--- config.mk ---
export PLATFORM = asap7
export DESIGN_NAME = mem_arbiter
export DESIGN_NICKNAME = d
export VERILOG_FILES = /design/src/rtl/mem_arbiter.sv
export SDC_FILE = /design/constraint.sdc
export NUM_CORES = 1
export LEC_CHECK = 0
export BUFFER_PORTS_ARGS = -buffer_cell BUFx4_ASAP7_75t_R
export CAP_MARGIN = 20
export CORE_UTILIZATION = 42
export CORNER = BC
export DETAILED_ROUTE_END_ITERATION = 10
export PLACE_DENSITY = 0.77
export SLEW_MARGIN = 10
export SYNTH_ARGS = -nofsm -noshare
export SYNTH_HDL_FRONTEND = slang
export SYNTH_SLANG_ARGS = --single-unit
--- constraint.sdc ---
# times in ps, capacitances in fF
create_clock -name clk -period 170 [get_ports clk]
set_input_delay 42.5 -clock clk [delete_from_list [all_inputs] [get_ports clk]]
set_output_delay 42.5 -clock clk [all_outputs]
set_load 1 [all_outputs]
--- src/rtl/mem_arbiter.sv ---
`default_nettype none
// ============================================================================
// Module      : mem_arbiter
// Description : Round-robin two-port arbiter/sequencer for the data memory.
//               Owns the memory stall (chip-enable) and holds the load op and
//               address through the read-response cycle, because the memory
//               formats load data from the op/address seen in that cycle.
// Revision    : 1.0 - initial release
// ============================================================================
module mem_arbiter #(
   parameter int AW = 11,
   parameter int DW = 32
) (
   input  logic          clk,
   input  logic          rst,
   input  logic          m0_req,
   input  logic [2:0]    m0_op,
   input  logic [AW-1:0] m0_addr,
   input  logic [DW-1:0] m0_wdata,
   output logic          m0_gnt,
   output logic          m0_rvalid,
   output logic [DW-1:0] m0_rdata,
   input  logic          m1_req,
   input  logic [2:0]    m1_op,
   input  logic [AW-1:0] m1_addr,
   input  logic [DW-1:0] m1_wdata,
   output logic          m1_gnt,
   output logic          m1_rvalid,
   output logic [DW-1:0] m1_rdata,
   output logic          mem_stall,
   output logic [2:0]    mem_op_code,
   output logic [AW-1:0] mem_rwaddr,
   output logic [DW-1:0] mem_wdata,
   input  logic [DW-1:0] mem_rdata
);

   localparam logic [0:0] S_IDLE = 1'b0;
   localparam logic [0:0] S_RESP = 1'b1;

   // An idle memory sees a load-type op so that nothing can be written.
   localparam logic [2:0] C_IDLE_OP = 3'b111;

   logic [0:0]    r_state;
   logic [0:0]    w_state_next;
   logic          r_last;      // port granted most recently
   logic          r_id;        // owner of the outstanding load
   logic [2:0]    r_op;
   logic [AW-1:0] r_addr;
   logic          r_rvalid0;
   logic          r_rvalid1;
   logic [DW-1:0] r_rdata0;
   logic [DW-1:0] r_rdata1;

   logic          w_any_req;
   logic          w_pick1;     // 1 = port 1 wins this cycle
   logic          w_win_load;
   logic          w_grant;     // a grant is issued this cycle

   // Round-robin winner selection: on a tie, the port that was not last wins.
   always_comb begin
      w_any_req  = m0_req | m1_req;
      w_pick1    = m1_req & (~m0_req | ~r_last);
      w_win_load = w_pick1 ? m1_op[2] : m0_op[2];
      w_grant    = ~rst & (r_state == S_IDLE) & w_any_req;
   end

   // State register.
   always_ff @(posedge clk) begin
      if (rst) begin
         r_state <= S_IDLE;
      end else begin
         r_state <= w_state_next;
      end
   end

   // Next state: a granted load spends one cycle in RESP; stores stay in IDLE.
   always_comb begin
      w_state_next = r_state;
      case (r_state)
         S_IDLE:  if (w_grant && w_win_load) w_state_next = S_RESP;
         S_RESP:  w_state_next = S_IDLE;
         default: w_state_next = S_IDLE;
      endcase
   end

   // Outputs: grants and the memory port; reset forces the idle values.
   always_comb begin
      m0_gnt      = 1'b0;
      m1_gnt      = 1'b0;
      mem_stall   = 1'b1;
      mem_op_code = C_IDLE_OP;
      mem_rwaddr  = '0;
      mem_wdata   = '0;
      if (!rst) begin
         case (r_state)
            S_IDLE: begin
               if (w_any_req) begin
                  mem_stall = 1'b0;
                  if (w_pick1) begin
                     m1_gnt      = 1'b1;
                     mem_op_code = m1_op;
                     mem_rwaddr  = m1_addr;
                     mem_wdata   = m1_wdata;
                  end else begin
                     m0_gnt      = 1'b1;
                     mem_op_code = m0_op;
                     mem_rwaddr  = m0_addr;
                     mem_wdata   = m0_wdata;
                  end
               end
            end
            S_RESP: begin
               mem_op_code = r_op;
               mem_rwaddr  = r_addr;
            end
            default: ;
         endcase
      end
   end

   // Arbitration pointer and load context, captured on each grant.
   always_ff @(posedge clk) begin
      if (rst) begin
         r_last <= 1'b1;
         r_id   <= 1'b0;
         r_op   <= C_IDLE_OP;
         r_addr <= '0;
      end else if (w_grant) begin
         r_last <= w_pick1;
         if (w_win_load) begin
            r_id   <= w_pick1;
            r_op   <= w_pick1 ? m1_op : m0_op;
            r_addr <= w_pick1 ? m1_addr : m0_addr;
         end
      end
   end

   // Read response: capture formatted data into the owning port in RESP.
   always_ff @(posedge clk) begin
      if (rst) begin
         r_rvalid0 <= 1'b0;
         r_rvalid1 <= 1'b0;
         r_rdata0  <= '0;
         r_rdata1  <= '0;
      end else begin
         r_rvalid0 <= (r_state == S_RESP) && !r_id;
         r_rvalid1 <= (r_state == S_RESP) &&  r_id;
         if ((r_state == S_RESP) && !r_id) r_rdata0 <= mem_rdata;
         if ((r_state == S_RESP) &&  r_id) r_rdata1 <= mem_rdata;
      end
   end

   assign m0_rvalid = r_rvalid0;
   assign m1_rvalid = r_rvalid1;
   assign m0_rdata  = r_rdata0;
   assign m1_rdata  = r_rdata1;

endmodule
`default_nettype wire

# ---- Yosys cells after proc, flatten, opt, wreduce, memory -nomap -nowiden
# Cells that the tools add are included.
# Widths: inputs -> output; s select.
dict set report totals {
  regBits 83
  latchBits 0
  ramBits 0
  rom_bits 0
  in_bits 128
  output_inout_bits 115
  elab_cells 49
  n_memories 0
}
dict set report op_classes {
  add_sub_neg 0
  multipliers 0
  n_div 0
  n_lt_le_gt_ge 0
  eq_ne 0
  shift 0
  mux 26
  n_bitwise 9
  n_reduce_logical 5
}
# op n
set op_table {}
lappend op_table {{$mux 32} 4}
lappend op_table {{$mux 11} 3}
lappend op_table {{$pmux 11 s2} 1}
lappend op_table {{$mux 1} 13}
lappend op_table {{$mux 3} 3}
lappend op_table {{$pmux 3 s2} 1}
lappend op_table {{$not 1->1} 4}
lappend op_table {{$and 1x1->1} 3}
lappend op_table {{$logic_and 1x1->1} 3}
lappend op_table {{$or 1x1->1} 2}
lappend op_table {{$pmux 1 s2} 1}
lappend op_table {{$reduce_and 2->1} 1}
lappend op_table {{$logic_not 1->1} 1}

# ---- Logic depth before layout (Yosys ltp)
# Gate-level depths: netlist of the first run.
dict set report depth {
  ltp_word 7
  depth_mapped 6
  mapped_depth_nobuf 6
}

# ---- Worst setup path before layout of the first run
# No wires, ideal clock.
dict set report synth_path {
  path_kind {register to output}
  from {reg r_last}
  to {out mem_rwaddr[3]}
  arrival_ps 151.8
  t_required_ps 127.5
  slack_ps -24.3
  stages_incl_launch_ff 6
  n_path_buf 1
  path_cell_list {DFFHQNx1 -> OAI21x1 -> INVx2 -> BUFx2 -> AO21x1 -> AO32x1}
}
dict set report synth_via {
  elab_chain_cells 7
}
# element line
set synth_lines {}
lappend synth_lines {{from (decl)} 45} ;# logic r_last;
lappend synth_lines {{from (signal assigned)} 129} ;# r_last <= w_pick1;
lappend synth_lines {{$not 1->1} 62} ;# w_pick1 = m1_req & (~m0_req | ~r_last);
lappend synth_lines {{$or 1x1->1} 62}
lappend synth_lines {{$and 1x1->1} 62}
lappend synth_lines {{$mux 11} 99} ;# if (w_pick1) begin
lappend synth_lines {{$mux 11} 97} ;# if (w_any_req) begin
lappend synth_lines {{$pmux 11 s2} 95} ;# case (r_state)
lappend synth_lines {{$mux 11} 94} ;# if (!rst) begin
lappend synth_lines {{to (decl)} 32} ;# output logic [AW-1:0] mem_rwaddr,
# No other way between the ends.

# ---- Worst setup path after layout of the first run
dict set report layout_path {
  from {reg r_last}
  to {out mem_rwaddr[6]}
}
# Same word-level chain as after synthesis.

==> results of run 1 <==
layer usage:
layer / GRT usage, % / share of wire [%] / vias up / wire length, um
M1: - / - / 2136 / -
M2: 21.4 / 32 / 2784 / 543
M3: 18.9 / 44 / 460 / 730
M4: 8.40 / 17 / 127 / 285
M5: 4.98 / 7.1 / 0 / 119
M6: 0 / 0 / 0 / 0
M7: 0 / 0 / - / 0
placed cells by master (no fill, tap or decap), drive strengths merged:
| cell | netlist | routed |
|---|---|---|
| OR2 | 1 | 1 |
| AO32 | 43 | 43 |
| AO22 | 1 | 1 |
| NAND2 | 37 | 38 |
| AOI22 | 2 | 2 |
| AO21 | 57 | 57 |
| AOI21 | 4 | 4 |
| OA211 | 79 | 81 |
| AND2 | 16 | 16 |
| AND3 | 2 | 2 |
| OAI21 | 1 | 1 |
| BUF | 43 | 298 |
| OA21 | 1 | 1 |
| NOR2 | 2 | 2 |
| INV | 87 | 88 |
| DFFHQN | 83 | 83 |
| OR3 | 3 | 3 |
flip-flops by register name, summed over array words and instances, names as in the netlist:
| signal | cells |
|---|---|
| r_last | 1 |
| r_op | 3 |
| m1_rdata | 32 |
| r_id | 1 |
| r_addr | 11 |
| m0_rdata | 32 |
| r_state | 1 |
| m0_rvalid | 1 |
| m1_rvalid | 1 |
final cells by class:
cell class	instances	share of cell area, %
Clock buffer	14	2.54
Clock inverter	1	0.0821
Inverter	87	4.40
Multi-Input combinational cell	252	29.7
Timing Repair Buffer	284	33.2
Tap cell	84	2.76
Sequential cell	83	27.2
how the worst min path moves through the flow:
stage,slack [ps],to,start
global placement,51,r_op[1],r_op[1]
floorplan,37,r_id,rst
CTS,18,r_id,m0_op[2]
detailed placement,51,r_op[0],r_op[0]
global route,16,m1_rdata[24],mem_rdata[24]
finish,19,m0_rdata[12],mem_rdata[12]
through the flow:
stage                     setup TNS [ps]  power, mW  hold WS [ps]  std cells
final                              -3562       1.93          18.8        805
after global routing               -3941       1.98          15.8        805
after CTS                          -3535       1.93          17.8        801
after detailed placement           -2618       1.33          50.8        781
after global placement             -2511       1.32          50.7        781
after floorplan                     -342       1.08          37.2        462
power breakdown:
group / total (mW) / internal, mW / switching, mW
combinational: 0.518 / 0.329 / 0.189
sequential: 0.802 / 0.788 / 0.0139
clock: 0.610 / 0.353 / 0.257
cells in the mapped netlist (2+ instances only):
master,instances,area (um2)
INVx2,3,0.175
OA211x2,79,9.21
BUFx6f,3,0.437
INVx1,83,3.63
AND3x1,2,0.175
OR3x1,3,0.262
DFFHQNx1,83,24.2
AOI21x1,4,0.467
NAND2x1,36,3.15
AO32x1,43,5.02
BUFx2,39,2.84
AND2x2,16,1.40
NOR2x1,2,0.175
AOI22x1,2,0.292
AO21x1,56,4.90
logic make-up (layout without fill, tap and decap cells):
family                 count (synthesis)  after routing
AOI/OAI and AO/OA                    188            190
DFF                                   83             83
and+or+nand+nor                       61             62
buffers and inverters                130            386
timing repair:
| item | 4_1_cts | 5_1_grt |
|---|---|---|
| gates resized for setup | 18 | 3 |
| hold endpoints to repair | 0 | 0 |
| gates cloned | 4 | 2 |
| setup endpoints to repair | 63 | 65 |
| setup buffers | 1 | 2 |
| pin swaps | 6 | 3 |
==> impl_metrics.csv, run 1 <==
group,metric,value,unit
floorplanning,die_w,13.7,um
placement,place_ws,-45.7,ps
placement,numPortBuffers,242,
placement,hpwl,1280,um
clocking,cts.sinks,83,
timing,report.final.hold_viol_count,0,
detailed_routing,ant_nets,0,
layout,nets,845,
critical_path,crit_family,"compound AO/OA/AOI/OAI gates",
synthesis,synth_xor_area_share,0,%
clocking,clock_latency,47,ps
detailed_routing,vias_per_cell,6.84,
layout,post-route-util,67.5,%
clocking,ctsHoldBuffers,0,
critical_path,r2r_slack,-13,ps
grt,grt_pass1_vias,5374,
timing,fin_crit_sh,143,%
status,violations,"setup timing",
floorplanning,start_util,43.5,%
placement,placed_cell_area,85.0,um2
floorplanning,dieArea,187,um2
floorplanning,coreArea,132,um2
layout,areaGrowthSynthToFinish,55.2,%
layout,fin_area,88.8,um2
synthesis,synth-compound-area-share,35.5,%
critical_path,end_kind,"primary output",
layout,num_antenna_cells,0,
synthesis,ys_warn_count,1,
synthesis,synth_fa_ha_area_share,0,%
synthesis,yosys.area_share.simple,9.43,%
critical_path,cp_slowest_cell,"DFFHQNx1",
timing,slew_violations,0,
hold_path,hold_depth,2,
synthesis,avgSynthCellArea,0.124,um2
critical_path,worst-path-buf-inv,2,
detailed_routing,drt_iter0_drc,86,
flow_run,maxCapViolations,0,
grt,grt_max_degree,57,
timing,rsz0062_at_grt,"yes",
clocking,cts_tree,"built",
clocking,cts_htree_levels,3,
placement,gp_congestion,0.583,
detailed_routing,drc,0,
critical_path,worstSetupPathType,"reg2out",
critical_path,reg2reg_depth,8,
synthesis,synth_ff_type,"DFFHQNx1",
detailed_routing,first_pass_iters,4,
timing,fin_crit,243,ps
critical_path,slowest_delay,44,ps
critical_path,crit_start,"r_last",
power_and_ir_drop,peakVddDrop,8030,uV
detailed_routing,totalWireLength,1680,um
synthesis,ys_seq_area_share,42.3,%
layout,drive_above_1_share,56.6,%
grt,grtUsageTotal,10.8,%
layout,regArea,24.2,um2
critical_path,worst-path-stages,6,
critical_path,crit_fanout,12,
critical_path,crit_arrival,200,ps
critical_path,cp-endpoint,"mem_rwaddr[6]",
timing,achievable-frequency,4120,MHz
clocking,cts_made_buffers,9,
floorplanning,rows,42,
clocking,cts-root-buf,"BUFx4",
power_and_ir_drop,powerDensity,21700,nW/um2
critical_path,r2r-start,"r_last",
layout,fillers,667,
critical_path,start_kind,"flip-flop",
synthesis,synth_cells,462,
clocking,path_clk_slew,19,ps
grt,grt_overflow,0,
layout,multi_input_area,26.4,um2
synthesis,postSynth.asyncResetShare,0,%
timing,clock_skew,2.44,ps
synthesis,synth-seq-cells,83,
critical_path,reg2reg_to,"r_op[1]",
clocking,clk_path_buf_depth,2,
detailed_routing,wl_per_cell,2.08,um
power_and_ir_drop,power.leakage,61.5,nW
floorplanning,die_y,13.7,um
grt,grt_pass1_wl,2580,um
critical_path,path_cells,"OAI21x1, BUFx6f, AND2x2, AO21x1, AO32x1, BUFx4",
synthesis,synth_comb_area_leader,"compound AO/OA/AOI/OAI gates",
critical_path,worstPathRequired,128,ps
timing,fin_ws,-73.0,ps
floorplanning,ioPinCount,243,
timing,setup_violations,65,
hold_path,holdCritPathClass,"in2reg",
synthesis,syn_area,57.2,um2
timing,worstMarginPinSlew,124,ps
detailed_routing,route.vias.total,5507,
synthesis,synth.distinct_cells,23,
synthesis,syn_nets,590,
timing,maxSlewHeadroom,61.2,%
status,status,"complete, but fails checks",
(Power assumes the default switching activity.)
==> inputs of run 2 (changes only) <==
--- a/config.mk
+++ b/config.mk
@@ -11,6 +11,7 @@
 export CORNER = BC
 export DETAILED_ROUTE_END_ITERATION = 10
 export PLACE_DENSITY = 0.77
+export RECOVER_POWER = 25
 export SLEW_MARGIN = 10
 export SYNTH_ARGS = -nofsm -noshare
 export SYNTH_HDL_FRONTEND = slang
==> impl_metrics.csv, run 2 (same netlist as run 1, synthesis figures left out) <==
group,metric,value,unit
grt,grtUsageTotal,10.8,%
detailed_routing,drt_iter0_drc,95,
clocking,cts_tree,"built",
critical_path,cp_slowest_cell,"DFFHQNx1",
layout,fin_area,88.7,um2
detailed_routing,vias_per_cell,6.84,
timing,fin_ws,-73.0,ps
status,status,"complete, but fails checks",
layout,fin_cells,805,
critical_path,worstPathRequired,128,ps
power_and_ir_drop,combPwrFrac,26.8,%
detailed_routing,m3_length,728,um
power_and_ir_drop,p_int,1.47,mW
power_and_ir_drop,powerDensity,21700,nW/um2
detailed_routing,totalWireLength,1680,um
placement,placed_cells,781,
status,violations,"setup timing",
power_and_ir_drop,clockPowerShare,31.7,%
timing,worstMarginPinSlew,118,ps
grt,grt_overflow,0,
timing,hold_ws,19.0,ps
layout,layout_commonest_cell,"BUFx4",
floorplanning,dieArea,187,um2
critical_path,path_cells,"OAI21x1, BUFx6f, AND2x2, AO21x1, AO32x1, BUFx4",
layout,final_cell_mix,"BUFx4, DFFHQNx1, INVx1, OA211x2, AO21x1",
timing,clock_skew,2.37,ps
power_and_ir_drop,power_switching,0.460,mW
floorplanning,die_y,13.7,um
grt,grt_pass1_vias,5374,
critical_path,slowest_delay,44,ps
detailed_routing,ant_nets,0,
floorplanning,coreArea,132,um2
timing,maxSlewHeadroom,63.0,%
layout,num_antenna_cells,0,
placement,hpwl,1280,um
layout,fillers,671,
detailed_routing,drc,0,
detailed_routing,wl_m4,293,um
clocking,clock_latency,47,ps
clocking,cts_made_buffers,9,
floorplanning,start_util,43.5,%
layout,drive_above_1_share,56.6,%
critical_path,crit_family,"compound AO/OA/AOI/OAI gates",
layout,nets,845,
placement,gp_congestion,0.583,
power_and_ir_drop,pwr-share-seq,41.6,%
critical_path,worst-path-buf-inv,2,
timing,achievable-frequency,4120,MHz
flow_run,maxCapViolations,0,
detailed_routing,first_pass_iters,4,
power_and_ir_drop,switching_share,23.8,%
layout,areaGrowthSynthToFinish,54.9,%
floorplanning,rows,42,
clocking,cts_htree_levels,3,
critical_path,end_kind,"primary output",
clocking,path_clk_slew,19,ps
placement,place_ws,-45.7,ps
critical_path,start_kind,"flip-flop",
timing,report.final.hold_viol_count,0,
detailed_routing,m2_length,535,um
grt,grt_max_degree,57,
grt,grt_pass1_wl,2580,um
clocking,clk_path_buf_depth,2,
timing,fin_crit,243,ps
critical_path,worstSetupPathType,"reg2out",
detailed_routing,route.vias.total,5510,
timing,slew_violations,0,
placement,numPortBuffers,242,
placement,placed_cell_area,85.0,um2
timing,fin_crit_sh,143,%
floorplanning,die_w,13.7,um
power_and_ir_drop,peakVddDrop,8030,uV
power_and_ir_drop,power.total,1.93,mW
hold_path,holdCritPathClass,"in2reg",
floorplanning,ioPinCount,243,
clocking,cts.sinks,83,
timing,rsz0062_at_grt,"yes",
critical_path,crit_arrival,200,ps
timing,setup_violations,81,
power_and_ir_drop,power.leakage,61.1,nW
clocking,cts-root-buf,"BUFx4",
critical_path,crit_fanout,12,
detailed_routing,wl_per_cell,2.08,um
-- run 2: path summary, 6_finish.rpt --
kind / endpoint / slack, ps / startpoint / cells past startpoint
min reg2reg: r_op[1] / 51 / r_op[1] / 2
max: mem_rwaddr[6] / -73 / r_last / 6
max reg2reg: r_op[1] / -14 / r_last / 8
min: m0_rdata[12] / 19 / mem_rdata[12] / 2
-- run 2: power groups by stage --
stage	sequential (mW)	combinational (mW)	clock, mW
6_report	0.802	0.516	0.611
5_1_grt	0.802	0.536	0.635
4_1_cts	0.802	0.514	0.614
3_5_place_dp	0.830	0.498	0
3_3_place_gp	0.830	0.495	0
2_1_floorplan	0.830	0.250	0
-- run 2: area by class of cell --
type,count,area (um2),share of cell area [%]
tap,84,2.45,2.76
sequential,83,24.2,27.3
clock buffer,14,2.26,2.55
clock inverter,1,0.0729,0.0822
timing repair buffer,284,29.4,33.1
multi-input combinational,252,26.4,29.8
inverter,87,3.91,4.41
-- run 2: what timing repair did --
| action | CTS | global route |
|---|---|---|
| pin swaps | 6 | 3 |
| setup buffers | 1 | 2 |
| cloned | 4 | 2 |
| setup endpoints to repair | 63 | 65 |
| resized for setup | 18 | 3 |
| hold buffers | 0 | 0 |
-- run 2: worst reg2reg max path, delay by kind of cell (launching register included) --
kind                   cells  stage delay, ps
buffers and inverters      4              70
AO/OA/AOI/OAI              3              47
flip-flops                 1              43
AND/OR/NAND/NOR            1              15
-- run 2: layer usage --
| layer | GRT usage, % | vias to the layer above | share of wire, % |
|---|---|---|---|
| M7 | 0 | - | 0 |
| M5 | 4.98 | 0 | 7.1 |
| M3 | 18.9 | 485 | 43 |
| M4 | 8.40 | 127 | 17 |
| M1 | - | 2136 | - |
| M6 | 0 | 0 | 0 |
| M2 | 21.4 | 2762 | 32 |
-- run 2: metrics by stage --
stage	utilization, %	setup TNS, ps
after floorplan	-	-342
after global placement	64.5	-2511
after detailed placement	64.5	-2618
after CTS	67.1	-3535
after global routing	67.3	-4035
final	67.3	-3529
